## config.mk

```make
export PLATFORM = asap7
export DESIGN_NAME = i2c_write_master
export DESIGN_NICKNAME = d
export VERILOG_FILES = /design/src/rtl/i2c_write_master.sv
export SDC_FILE = /design/constraint.sdc
export NUM_CORES = 1
export LEC_CHECK = 0
export BUFFER_PORTS_ARGS = -buffer_cell BUFx2_ASAP7_75t_R
export CORE_AREA = 1 1 14 14.2
export CORNER = TC
export DETAILED_ROUTE_END_ITERATION = 7
export DIE_AREA = 0 0 15 15.2
export GPL_TIMING_DRIVEN = 0
export MAX_ROUTING_LAYER = M5
export PLACE_DENSITY = 0.53
export SLEW_MARGIN = 30
export SYNTH_ARGS = -nofsm -noshare
export SYNTH_HDL_FRONTEND = slang
export SYNTH_SLANG_ARGS = --single-unit
export TNS_END_PERCENT = 10
```

## constraint.sdc

```tcl
# times in ps, capacitances in fF
create_clock -name clock_25 -period 300 [get_ports clock_25]
set_input_delay 45 -clock clock_25 [delete_from_list [all_inputs] [get_ports clock_25]]
set_output_delay 45 -clock clock_25 [all_outputs]
set_load 0.5 [all_outputs]
```

## src/rtl/i2c_write_master.sv

```systemverilog
// i2c_write_master: I2C write-only master that sends START, address+W, 0..MAX_BYTES data bytes with per-byte ACK check, then STOP
// Ports: clock_25/reset (sync, active-high); start/slave_address/register_data/byte_count request a write;
// i2c_serial_data_input samples the slave ACK; i2c_serial_data_output/_oe drive open-drain SDA;
// i2c_serial_clock is SCL; busy/done/ack_error report transaction status.
module i2c_write_master #(
  parameter int CLK_DIV   = 63,
  parameter int MAX_BYTES = 4,
  parameter int CNT_W     = 3
) (
  input  logic                   clock_25,
  input  logic                   reset,
  input  logic                   start,
  input  logic [6:0]             slave_address,
  input  logic [8*MAX_BYTES-1:0] register_data,
  input  logic [CNT_W-1:0]       byte_count,
  input  logic                   i2c_serial_data_input,
  output logic                   i2c_serial_data_output,
  output logic                   i2c_serial_data_oe,
  output logic                   i2c_serial_clock,
  output logic                   busy,
  output logic                   done,
  output logic                   ack_error
);
  localparam int DW = $clog2(CLK_DIV);
  localparam int PW = 8*MAX_BYTES;
  localparam logic [CNT_W-1:0] MAXB = CNT_W'(MAX_BYTES);
  typedef enum logic [2:0] {IDLE, START, BIT, ACK, STOP} state_t;
  state_t state_q, state_d;
  logic [DW-1:0] div_q, div_d;
  logic [1:0] qtr_q, qtr_d;
  logic [2:0] bit_q, bit_d;
  logic [CNT_W-1:0] byte_q, byte_d, cnt_q, cnt_d;
  logic [7:0] sh_q, sh_d;
  logic [PW-1:0] data_q, data_d;
  logic done_q, done_d, err_q, err_d, tick;
  always_ff @(posedge clock_25)
    if (reset) begin
      state_q <= IDLE;
      div_q   <= '0;
      qtr_q   <= '0;
      bit_q   <= '0;
      byte_q  <= '0;
      cnt_q   <= '0;
      sh_q    <= '0;
      data_q  <= '0;
      done_q  <= 1'b0;
      err_q   <= 1'b0;
    end else begin
      state_q <= state_d;
      div_q   <= div_d;
      qtr_q   <= qtr_d;
      bit_q   <= bit_d;
      byte_q  <= byte_d;
      cnt_q   <= cnt_d;
      sh_q    <= sh_d;
      data_q  <= data_d;
      done_q  <= done_d;
      err_q   <= err_d;
    end
  always_comb begin
    tick    = state_q != IDLE && div_q == DW'(CLK_DIV-1);
    state_d = state_q;
    div_d   = (state_q == IDLE || tick) ? '0 : div_q + 1'b1;
    qtr_d   = qtr_q;
    bit_d   = bit_q;
    byte_d  = byte_q;
    cnt_d   = cnt_q;
    sh_d    = sh_q;
    data_d  = data_q;
    done_d  = 1'b0;
    err_d   = err_q;
    case (state_q)
      IDLE: if (start) begin
        state_d = START;
        qtr_d   = '0;
        bit_d   = '0;
        byte_d  = '0;
        err_d   = 1'b0;
        cnt_d   = byte_count > MAXB ? MAXB : byte_count;
        sh_d    = {slave_address, 1'b0};
        data_d  = register_data;
      end
      START: if (tick) begin
        state_d = qtr_q == 2'd2 ? BIT : START;
        qtr_d   = qtr_q == 2'd2 ? 2'd0 : qtr_q + 2'd1;
      end
      BIT: if (tick) begin
        qtr_d = qtr_q + 2'd1;
        // bit counter wraps 7->0 on the way into the ACK slot
        if (qtr_q == 2'd3) begin
          state_d = bit_q == 3'd7 ? ACK : BIT;
          bit_d   = bit_q + 3'd1;
          sh_d    = sh_q << 1;
        end
      end
      ACK: if (tick) begin
        qtr_d = qtr_q + 2'd1;
        if (qtr_q == 2'd1 && i2c_serial_data_input) err_d = 1'b1;
        // err_q already holds this slot's sample by Q3; a NACK skips the remaining bytes
        if (qtr_q == 2'd3) begin
          state_d = (err_q || byte_q == cnt_q) ? STOP : BIT;
          sh_d    = data_q[PW-1 -: 8];
          data_d  = data_q << 8;
          byte_d  = byte_q + CNT_W'(1);
        end
      end
      STOP: if (tick) begin
        state_d = qtr_q == 2'd2 ? IDLE : STOP;
        qtr_d   = qtr_q == 2'd2 ? 2'd0 : qtr_q + 2'd1;
        done_d  = qtr_q == 2'd2;
      end
      default: state_d = IDLE;
    endcase
  end
  assign i2c_serial_clock = state_q == START ? qtr_q != 2'd2 :
                            state_q == STOP  ? qtr_q != 2'd0 :
                            state_q == IDLE  ? 1'b1 : ^qtr_q;
  assign i2c_serial_data_output = state_q == START ? qtr_q == 2'd0 :
                                  state_q == STOP  ? qtr_q == 2'd2 :
                                  state_q == BIT   ? sh_q[7] : 1'b1;
  assign i2c_serial_data_oe = state_q != ACK && !i2c_serial_data_output;
  assign busy      = state_q != IDLE;
  assign done      = done_q;
  assign ack_error = err_q;
endmodule

```

After elaboration in Yosys (flattened, before gate mapping). Cells that the tools add are included.

Add/subtract/negate cells: 4. $mul: 0. Divide/modulo/power cells: 0. Magnitude comparators: 1. Equality and inequality tests: 22. Shift-type cells: 0. Muxes and demuxes: 45. Bitwise gates (word level): 2. Reduce and logical (&&, ||, !) cells: 26.

Operators with widths (number): two-way mux 32 bit (3); case mux 32 bit (2 select lines) (1); two-way mux 3 bit (15); two-way mux 8 bit (5); case mux 8 bit (3 select lines) (1); inequality test 2 bit (second input constant) (9); AND reduction 4 bit (4); case mux 3 bit (5 select lines) (1); case mux 3 bit (2 select lines) (2); two-way mux 1 bit (10); two-way mux 2 bit (5); nonzero test 3 bit (3); AND reduction 7 bit (1); adder 3 x 1 -> 3 bit (second input constant) (2); adder 6 x 1 -> 6 bit (second input constant) (1); == test 3 x 2 -> 1 bit (second input constant) (2); == test 3 bit (second input constant) (2); == test 6 bit (second input constant) (1); case mux 2 bit (3 select lines) (1); AND reduction 6 bit (1); nonzero test 2 bit (3); OR reduction 2 bit (3); == test 2 bit (second input constant) (2); inequality test 2 x 1 -> 1 bit (second input constant) (2); 16 further kinds (20).

Register bits: 62. Latch bits: 0. Bits in writable memories: 0. ROM bits: 0. Output and inout port bits: 6. Memories: 0.

Depth between registers and ports, before layout. Gate-level depths: netlist of the first run.

Depth in word-level cells: 6. Depth in mapped cells: 7. Gate-level depth less buffers: 6.

Worst setup path after synthesis of the first run. No wires, ideal clock.

Kind: reg2reg. Start point: reg div_q[3]. End point: reg data_q[11]. Arrival time: 259.4 ps. Data required time: 279.4 ps. Slack: 20.0 ps. Stages on the path, launching flop included: 7. Period minus slack after synthesis: 280.0 ps. Path through: DFFHQNx1 > OR2x2 > OR5x1 > OR3x2 > AND2x4 > BUFx12f > AOI211x1.

Word-level cells in the longest chain between the ends: 4.

Ends and longest elaborated chain: start: declaration (RTL line 29) `logic [DW-1:0] div_q, div_d;`; start signal: assignment (RTL line 50) `div_q <= div_d;`; == test 6 bit (RTL line 61) `tick = state_q != IDLE && div_q == DW'(CLK_DIV-1);`; logical AND 1 bit (RTL line 61); inequality test 2 bit (no source line); AND reduction 4 bit (no source line); end signal: assignment (RTL line 56) `data_q <= data_d;`; end: declaration (RTL line 34) `logic [PW-1:0] data_q, data_d;`.

Every way passes these cells. A chain may end at the register's enable or synchronous reset.

Worst setup path after layout of the first run.
Start point: reg state_q[2]. End point: out i2c_serial_clock.

Word-level cells in the longest chain between the ends: 4.

Ends and longest elaborated chain: start: declaration (RTL line 28) `state_t state_q, state_d;`; start signal: assignment (RTL line 49) `state_q <= state_d;`; zero test 3 bit (RTL line 117) `state_q == IDLE ? 1'b1 : ^qtr_q;`; two-way mux 1 bit (RTL line 117); two-way mux 1 bit (RTL line 116) `state_q == STOP ? qtr_q != 2'd0 :`; two-way mux 1 bit * (RTL line 115) `assign i2c_serial_clock = state_q == START ? qtr_q != 2'd2 :`; end: declaration (RTL line 19) `output logic i2c_serial_clock,`.

Every way passes the cells marked *; elsewhere a longest branch is shown, timed or not.

==> metrics.md, run 1 <==
| Metric | Value |
|---|---|
| Synthesized instance count | `371` |
| Design area | `58.99 sq um` |
| Syn_nets | `417` |
| Final worst slack | `-6.454 ps` |
| Worst slew pin tran | `80.70 ps` |
| # setup viols final | `2` |
| Crit-path slowest cell | `DFFHQNx2` |
| Sequential-to-total area share from yosys stat | `a little under two fifths` |
| Root Buffer | `BUFx4` |
| Final worst path period need | `306.5 ps` |
| Die Height | `15.20 microns` |
| Pwr Density | `~11,000 nW/um^2` |
| Syn. warnings | `1` |
| Chip width | `15 microns` |
| Post-Route Skew | `3.512 ps` |
| Drt drc | `0` |
| Clock Pin Slew Worst Setup and Hold Paths | `20 ps` |
| Nets | `490` |
| ANT nets after route | `0` |
| Drt total wl | `1109 microns` |
| First-pass GRT wire length | `1756 microns` |
| DR WL M4 | `69 microns` |
| Mapped Area | `49.16 sq um` |
| Setup CP Type | `reg2out` |
| 1st-iter DRT viols | `72` |
| Detailed-routed wire length on M3 | `500 microns` |
| Die area | `228.0 sq um` |
| Relative slew slack | `74.78%` |
| TritonCTS clock tree | `done` |
| Fmax | `~3300 MHz` |
| Crit path cell chain | `BUFx6f -> AND2x4 -> AND3x1 -> AO21x1 -> AOI22x1 -> BUFx3` |
| Worst hold path stage count | `2` |
| RD Place Congestion | `between 0.5 and 0.6` |
| Share of layout cells above drive strength 1 | `41.20%` |
| Placed inst area | `55.68 sq um` |
| RSZ-0062 raised after global routing | `true` |
| Total of max-cap violations | `0` |
| Commonest non-fill, non-tap cell in the layout | `BUFx2` |
| HP Class | `in2reg` |
| Syn-to-layout area delta | `19.99%` |
| Hold violation count in the final report | `0` |
| Largest net degree at the start of global routing | `11` |
| Final core utilization | `35.12%` |
| Fin. max-slew vios | `0` |
| Initial core utilization | `29.27%` |
| Most frequent cells in the layout | `67 x BUFx2, 60 x DFFHQNx1, 53 x NAND2x1` |
| Synth Area per Inst | `0.1325 sq um` |
| Synth Register Bits | `slightly above 60` |
| All-layer global routing usage | `7.878%` |
| Hold Buf Count CTS | `0` |
| H-tree level count | `3` |
| Vias | `3,635` |
| Period utilisation layout | `102.2%` |
| Status | `finished with violations` |
| Worst IR Drop VDD | `0.002781 V` |
| Later-pin clock latency in the skew report | `approximately 62 ps` |
| Vias in the first global route | `3,533` |
| CP endpoint kind | `output pin` |
| Pleak | `50.98 nW` |
| Failing checks | `setup timing` |
| GR Overflow Total | `0` |
| Core Rows | `48` |
| IO Pins | `52` |
| Crit Path Max Fanout | `5` |
| Core Area | `between 150 and 200 sq um` |
| M2 wire length | `510 microns` |
| Clock tree sinks | `62` |
| I/O Buffers | `51` |
| Routed length per instance | `around 2.0 microns` |
| Vias per cell | `6.670` |
| Total CTS buffers | `9` |
| Layout fillers | `823` |
| First-pass DRT Iterations | `3` |
| Diode count | `0` |
| CP max stage delay | `75 ps` |
| Reg2Reg Depth | `6` |
| Post-DP HPWL | `just over 800 microns` |
| CP arrival | `between 200 and 300 ps` |
| Critical path launch point type | `flop` |
| WP data required | `between 200 and 300 ps` |
| Max Root-Sink Buffers | `2` |
| Yosys cell types | `31` |
==> cells in the mapped netlist, drive strengths merged <==
master,n,share of area [%]
DFFHQN,62,37
NAND2,54,9.6
OA211,42,10
AO21,32,5.7
INV,28,2.5
AOI211,25,8.9
BUF,24,4.4
NOR2,18,3.2
AND3,15,2.7
OA21,12,2.5
AND2,10,1.9
OR3,10,1.8
AND4,5,1.0
XOR2,5,1.6
AO32,4,0.95
AOI21,4,0.95
OR5,4,0.95
OR2,3,0.53
OR4,3,0.62
AND5,2,0.47
AO31,2,0.95
AOI22,2,0.59
OAI21,2,0.47
NAND3,1,0.33
NOR3,1,0.33
OAI22,1,0.30
==> cell type report <==
type                    instances  area [sq um]  area share [%]
clock buffers                  14         1.691           2.867
multi-input cells             257         27.89           47.28
well taps                      96         2.799           4.745
flip-flops and latches         62         18.11           30.70
inverters                      28         1.298           2.200
plain buffers                  24         2.362           4.004
clock inverters                 2        0.1458          0.2472
repair buffers                 62         4.695           7.958
==> routing by layer <==
layer | vias to the layer above | global-route usage (%) | part of all wire [%]
M7 | - | - | 0
M6 | 0 | - | 0
M5 | 0 | 1.920 | 2.6
M4 | 27 | 1.958 | 6.2
M3 | 165 | 11.20 | 45
M2 | 1966 | 14.53 | 46
M1 | 1477 | - | -
==> where the power goes <==
group	internal [mW]	leakage [nW]	switching (mW)
clock network	0.105	2.29	0.0900
logic	0.0683	34.7	0.0705
registers	0.276	14.0	0.0142
total	0.449	51.0	0.175
==> what timing repair did <==
item | in CTS | in global routing
gates resized for setup | 14 | 7
pin swaps | 2 | 2
endpoints found under the hold margin | 0 | 0
setup endpoints to repair | 33 | 25
setup buffers | 10 | 1
==> kinds of logic after synthesis <==
family	after synthesis	synth area share, %
DFF	62	36.77
xor gates and xnor gates	5	1.631
buffers and inverters	52	6.880
AOI/OAI and AO/OA	126	31.26
and+or+nand+nor	126	23.46
==> sequential cells by signal, summed over array words and instances (netlist names) <==
signal,cells
ack_error,1
done,1
qtr_q,2
cnt_q,3
bit_q,3
data_q,32
byte_q,3
state_q,3
sh_q,8
div_q,6
==> worst max-delay path: cells and delay by family, from the launching register on <==
| family | cells | cell delay, ps |
|---|---|---|
| DFF | 1 | 75 |
| and+or+nand+nor | 2 | 37 |
| buffers and inverters | 2 | 48 |
| AOI/OAI and AO/OA | 2 | 39 |
==> per-stage QoR <==
| stage | hold WS, ps | setup WS (ps) | TNS, ps | total power, mW | std cells |
|---|---|---|---|---|---|
| floorplan | 55.27 | 20.04 | 0 | 0.4047 | 371 |
| global placement | 57.04 | -13.26 | -254.6 | 0.4333 | 518 |
| detailed placement | 57.35 | -13.02 | -247.6 | 0.4334 | 518 |
| CTS | 13.71 | -10.05 | -23.75 | 0.6269 | 544 |
| global route | 11.33 | -15.16 | -145.5 | 0.6450 | 545 |
| finish | 15.53 | -6.454 | -7.562 | 0.6239 | 545 |
==> worst paths after layout <==
path	startpoint	endpoint	slack, ps
worst max-delay path	state_q[2]	i2c_serial_clock	-6
worst min-delay path	byte_count[2]	cnt_q[2]	16
worst max register to register	div_q[3]	data_q[29]	0.01
worst min register to register	data_q[12]	data_q[12]	57
No activity file was read; power rests on OpenSTA's default activity.
==> run 2: changes to the inputs <==
--- a/config.mk
+++ b/config.mk
@@ -5,11 +5,12 @@
 export SDC_FILE = /design/constraint.sdc
 export NUM_CORES = 1
 export LEC_CHECK = 0
+export ABC_AREA = 1
 export BUFFER_PORTS_ARGS = -buffer_cell BUFx2_ASAP7_75t_R
-export CORE_AREA = 1 1 14 14.2
+export CORE_AREA = 1 1 15.1 15.3
 export CORNER = TC
 export DETAILED_ROUTE_END_ITERATION = 7
-export DIE_AREA = 0 0 15 15.2
+export DIE_AREA = 0 0 16.1 16.3
 export GPL_TIMING_DRIVEN = 0
 export MAX_ROUTING_LAYER = M5
 export PLACE_DENSITY = 0.53
==> metrics.md, run 2 <==
| Metric | Value |
|---|---|
| Sequential-to-total area share from yosys stat | `30.81%` |
| Nets | `620` |
| Hold slack | `3.689 ps` |
| Synthesized instance count | `479` |
| Relative slew slack | `65.88%` |
| Later-pin clock latency in the skew report | `63 ps` |
| Max Root-Sink Buffers | `2` |
| Fmax | `3282 MHz` |
| Clock Pin Slew Worst Setup and Hold Paths | `23 ps` |
| Root Buffer | `BUFx4` |
| Core Area | `197.1 sq um` |
| Biggest regs | `data_q x32, sh_q x8, div_q x6` |
| Die Height | `16.30 microns` |
| Largest area contributor in the netlist | `DFFHQNx1` |
| Mapped Area | `58.68 sq um` |
| DR WL M4 | `64 microns` |
| Pleak | `61.27 nW` |
| Crit Path Max Fanout | `4` |
| Synth area leaders | `DFFHQNx1 31%, NOR2x1 11%, AOI21x1 9.9%` |
| Total of max-cap violations | `0` |
| Final worst slack | `-4.689 ps` |
| Drt drc | `0` |
| Placed cell count | `633` |
| Vias in the first global route | `4,035` |
| Die area | `262.4 sq um` |
| Post-Route Skew | `between 3 and 4 ps` |
| WP data required | `255 ps` |
| RD Place Congestion | `0.6117` |
| I/O Buffers | `50` |
| Synth Area per Inst | `0.1225 sq um` |
| RSZ-0062 raised after global routing | `true` |
| Yosys cell types | `32` |
| # setup viols final | `1` |
| Total CTS buffers | `9` |
| Fin. max-slew vios | `0` |
| Post-route insts no fill | `683` |
| Core Rows | `52` |
| Vias | `4,157` |
| Post-synth ARST share | `0%` |
| CP endpoint kind | `output pin` |
| Status | `finished with violations` |
| Initial core utilization | `between 20% and 30%` |
| Final core utilization | `36.52%` |
| Setup CP Type | `reg2out` |
| Cell with the most instances after synthesis | `NOR2x1` |
| Synth top area share | `between 30% and 40%` |
| Failing checks | `setup timing` |
| Syn_nets | `525` |
| Syn. warnings | `1` |
| Largest Register | `data_q` |
| CP max stage delay | `67 ps` |
| CP arrival | `between 200 and 300 ps` |
| Chip width | `16.10 microns` |
| Max FFs per register | `32` |
| Vias per cell | `6.086` |
| Synth Flop Type | `DFFHQNx1` |
| Hold violation count in the final report | `0` |
| Critical path launch point type | `flop` |
| IO Pins | `52` |
| Detailed-routed wire length on M3 | `597 microns` |
| Worst IR Drop VDD | `0.003770 V` |
| Largest delay share family, worst path | `simple AND/OR/NAND/NOR gates` |
| First-pass DRT Iterations | `4` |
| GR Overflow Total | `0` |
| Syn-to-layout area delta | `22.68%` |
| All-layer global routing usage | `7.681%` |
| Diode count | `0` |
| H-tree level count | `3` |
| Pre-CTS WS | `0.2868 ps` |
| Period utilisation layout | `101.6%` |
| Crit path cell chain | `BUFx6f -> NAND2x2 -> NOR2x2 -> NAND2x1 -> AND3x1 -> INVx1 -> BUFx3` |
| Share of layout cells above drive strength 1 | `32.82%` |
| Drt total wl | `1238 microns` |
| Pwr Density | `19,190 nW/um^2` |
| HP Class | `in2reg` |
| First-pass GRT wire length | `1945 microns` |
| TritonCTS clock tree | `done` |
| Worst slew pin tran | `109.2 ps` |
| M2 wire length | `539 microns` |
| Largest net degree at the start of global routing | `12` |
| Clock tree sinks | `62` |
| Synth Register Bits | `62` |
| Commonest non-fill, non-tap cell in the layout | `NOR2x1` |
| ANT nets after route | `0` |
| Crit path buf inv count | `3` |
| 1st-iter DRT viols | `55` |
| Post-DP HPWL | `approximately 950 microns` |
| Crit-path slowest cell | `DFFHQNx1` |
| Most frequent cells after synthesis | `75 x NOR2x1, 62 x DFFHQNx1, 50 x AOI21x1, 50 x OAI21x1, 49 x INVx1` |
| Most frequent cells in the layout | `72 x NOR2x1, 64 x BUFx2, 61 x DFFHQNx1` |
| Routed length per instance | `1.813 microns` |
| Final worst path period need | `304.7 ps` |
run 2: logic make-up after synthesis:
kind of cell	count (synthesis)	synth area share [%]
buffers and inverters	79	8.273
DFF	62	30.81
and+or+nand+nor	192	32.50
AOI/OAI and AO/OA	136	25.69
xor gates and xnor gates	10	2.733
run 2: power breakdown:
part | switching, mW | leakage, nW | internal, mW
sequential | 0.0477 | 13.9 | 0.381
clock | 0.0970 | 3.41 | 0.156
combinational | 0.399 | 44.0 | 0.301
run 2: worst register-to-register path: stages, from the launching register on:
cell	delay (ps)
DFFHQNx1	67
BUFx6f	30
BUFx3	27
NOR3x2	25
OAI21x1	26
NAND3x2	29
BUFx6f	27
BUFx12f	22
NAND2x1	15
AOI21x1	12
run 2: path summary, 6_finish.rpt:
kind / cells past startpoint / start / slack [ps] / to
max: 7 / state_q[0] / -5 / i2c_serial_data_oe
min: 3 / register_data[5] / 4 / data_q[5]
max reg2reg: 9 / state_q[0] / 6 / data_q[1]
min reg2reg: 1 / cnt_q[1] / 57 / cnt_q[1]
run 2: layout make-up:
type	instances	area, sq um
sequential	62	18.09
clock inverter	2	0.1458
multi-input combinational	338	36.23
tap	104	3.033
clock buffer	14	2.318
inverter	53	2.435
buffer	26	2.931
fill	948	125.1
timing repair buffer	84	6.809
run 2: metrics by stage:
stage | power [mW] | area (sq um) | setup TNS, ps
2_1_floorplan | 0.9797 | 58.68 | 0
3_3_place_gp | 1.058 | 65.36 | 0
3_5_place_dp | 1.063 | 65.36 | 0
4_1_cts | 1.363 | 70.17 | -82.34
5_1_grt | 1.430 | 72.00 | -24.07
6_report | 1.381 | 72.00 | -4.689
run 2: metal layers:
layer  global-route usage [%]  vias up  share of wire, %
M4                      2.016       32               5.2
M3                      11.88      138                48
M1                          -     1738                 -
M2                      13.03     2249                44
M7                          -        -                 0
M5                      1.783        0               2.9
M6                          -        0                 0
run 2: timing repair:
item                                    CTS  global route
endpoints found under the setup margin    4            46
hold endpoints to repair                  2             3
pin swaps                                 8             6
gates resized for setup                  22             4
hold buffers                              2             3
setup buffers                            14            15
==> run 3: changes to the inputs <==
--- a/config.mk
+++ b/config.mk
@@ -14,6 +14,7 @@
 export GPL_TIMING_DRIVEN = 0
 export MAX_ROUTING_LAYER = M5
 export PLACE_DENSITY = 0.53
+export REMOVE_ABC_BUFFERS = 1
 export SLEW_MARGIN = 30
 export SYNTH_ARGS = -nofsm -noshare
 export SYNTH_HDL_FRONTEND = slang
==> metrics.md, run 3 (synthesis results as in run 2) <==
| Metric | Value |
|---|---|
| Status | `finished with violations` |
| Failing checks | `setup timing` |
| 1st-iter DRT viols | `48` |
| Largest net degree at the start of global routing | `29` |
| Final worst slack | `-27.90 ps` |
| Final Power | `1.403 mW` |
| RD Place Congestion | `0.5894` |
| Period utilisation layout | `109.3%` |
| Pre-CTS WS | `-245.7 ps` |
| HP Class | `in2reg` |
| Total CTS buffers | `9` |
| Vias | `4,059` |
| Syn-to-layout area delta | `24.97%` |
| Power Internal | `approximately 0.85 mW` |
| Die area | `262.4 sq um` |
| Switching share of power | `39.56%` |
| Share of layout cells above drive strength 1 | `between 30% and 40%` |
| HP Start | `register_data[5]` |
| Vias in the first global route | `3,919` |
| Max FFs per register | `32` |
| Worst hold path stage count | `3` |
| Largest Register | `data_q` |
| Reg2reg setup slack | `-3 ps` |
| Setup CP Type | `reg2out` |
| Clock group share of total power | `between 10% and 20%` |
| GR Overflow Total | `0` |
| First-pass DRT Iterations | `3` |
| Die Height | `16.30 microns` |
| Sequential share of power | `31.0%` |
| Post-Route Skew | `between 3 and 4 ps` |
| Root Buffer | `BUFx4` |
| Most frequent cells in the layout | `72 x NOR2x1, 58 x DFFHQNx1, 55 x BUFx2` |
| RSZ-0062 raised after global routing | `true` |
| Fmax | `3050 MHz` |
| Worst slew pin tran | `~190 ps` |
| Reg2Reg Depth | `9` |
| Placed cell count | `slightly above 600` |
| ANT nets after route | `0` |
| Commonest non-fill, non-tap cell in the layout | `NOR2x1` |
| H-tree level count | `3` |
| Diode count | `0` |
| Worst IR Drop VDD | `0.005188 V` |
| NetSw | `0.5551 mW` |
| Critical path launch point type | `flop` |
| Reg2reg start | `state_q[2]` |
| Core Rows | `52` |
| # setup viols final | `10` |
| Routed length per instance | `1.737 microns` |
| Relative slew slack | `40.53%` |
| Critical R2R Capture | `sh_q[3]` |
| Drt drc | `0` |
| Core Area | `197.1 sq um` |
| Drt total wl | `1176 microns` |
| Final worst path period need | `327.9 ps` |
| Initial core utilization | `29.77%` |
| Total of max-cap violations | `0` |
| Clock Pin Slew Worst Setup and Hold Paths | `22 ps` |
| CP arrival | `between 200 and 300 ps` |
| Final core utilization | `37.20%` |
| Crit Path Max Fanout | `3` |
| Post-route insts no fill | `677` |
| Layout fillers | `917` |
| Logic pwr share | `a little over half` |
| Hold violation count in the final report | `0` |
| Later-pin clock latency in the skew report | `63 ps` |
| Hold Path End | `data_q[5]` |
| Pleak | `64.60 nW` |
| Post-DP HPWL | `825.2 microns` |
| Clock tree sinks | `62` |
| I/O Buffers | `a little over 50` |
| Nets | `614` |
| CP endpoint kind | `output pin` |
| Max Root-Sink Buffers | `2` |
| Pwr Density | `around 19,000 nW/um^2` |
| Chip width | `16.10 microns` |
| Fin. max-slew vios | `0` |
| First-pass GRT wire length | `1887 microns` |
| TritonCTS clock tree | `done` |
| Vias per cell | `approximately 6.0` |
| All-layer global routing usage | `~7.3%` |
| IO Pins | `between 50 and 60` |
| WP data required | `roughly 260 ps` |
| Biggest regs | `data_q x32, sh_q x8, div_q x6` |
| Setup TNS | `-73.97 ps` |
run 3: cell count changes in the layout (fill, tap and decap cells not counted), sizes merged:
cell / change
BUF: -5
INV: -1
run 3: area by class of cell:
| cell class | count | area [sq um] | share of cell area, % |
|---|---|---|---|
| tap | 104 | 3.033 | 4.135 |
| clock buffer | 15 | 1.895 | 2.584 |
| inverter | 53 | 2.552 | 3.479 |
| sequential | 62 | 18.15 | 24.75 |
| multi-input combinational | 338 | 36.76 | 50.12 |
| timing repair buffer | 104 | 10.88 | 14.83 |
| clock inverter | 1 | 0.07290 | 0.09940 |
run 3: layer usage:
layer	wire (microns)	part of all wire, %	vias to the layer above	global-route usage [%]
M1	-	-	1727	-
M2	509	43	2153	12.71
M3	563	48	154	11.02
M4	78	6.6	25	2.371
M5	25	2.1	0	1.283
M6	0	0	0	-
M7	0	0	-	-
run 3: power by group through the flow:
stage	Combinational [mW]	Clock [mW]	Sequential (mW)
final	0.760	0.209	0.435
after global routing	0.793	0.221	0.439
after CTS	0.714	0.213	0.433
after detailed placement	0.591	0	0.463
after global placement	0.556	0	0.436
after floorplan	0.492	0	0.448
run 3: how the worst max path moves through the flow:
stage | slack [ps] | from | end
after CTS | -31 | state_q[2] | i2c_serial_data_oe
final | -28 | state_q[2] | i2c_serial_data_oe
after global routing | -40 | state_q[2] | i2c_serial_data_oe
after detailed placement | -246 | state_q[2] | sh_q[1]
after global placement | -393 | state_q[2] | data_q[8]
after floorplan | -300 | state_q[2] | data_q[10]
run 3: critical path, cell delays in order (launching register included):
cell      delay (ps)
DFFHQNx3          74
BUFx6f            27
BUFx6f            19
NAND2x2           14
NOR2x2            14
NAND2x1           14
AND3x1            31
INVx1             10
BUFx3             17
run 3: metrics by stage:
step / hold slack, ps / cell area (sq um)
2_1_floorplan: 39.71 / 56.25
3_3_place_gp: 55.94 / 63.00
3_5_place_dp: 56.38 / 65.20
4_1_cts: 0.8682 / 71.11
5_1_grt: 0.2535 / 73.34
6_report: 4.101 / 73.34
run 3: timing repair:
action,4_1_cts,5_1_grt
pin swaps,7,6
cloned,1,1
hold buffers,0,5
resized for setup,38,18
endpoints found under the setup margin,63,37
hold endpoints to repair,0,5
setup buffers,21,15
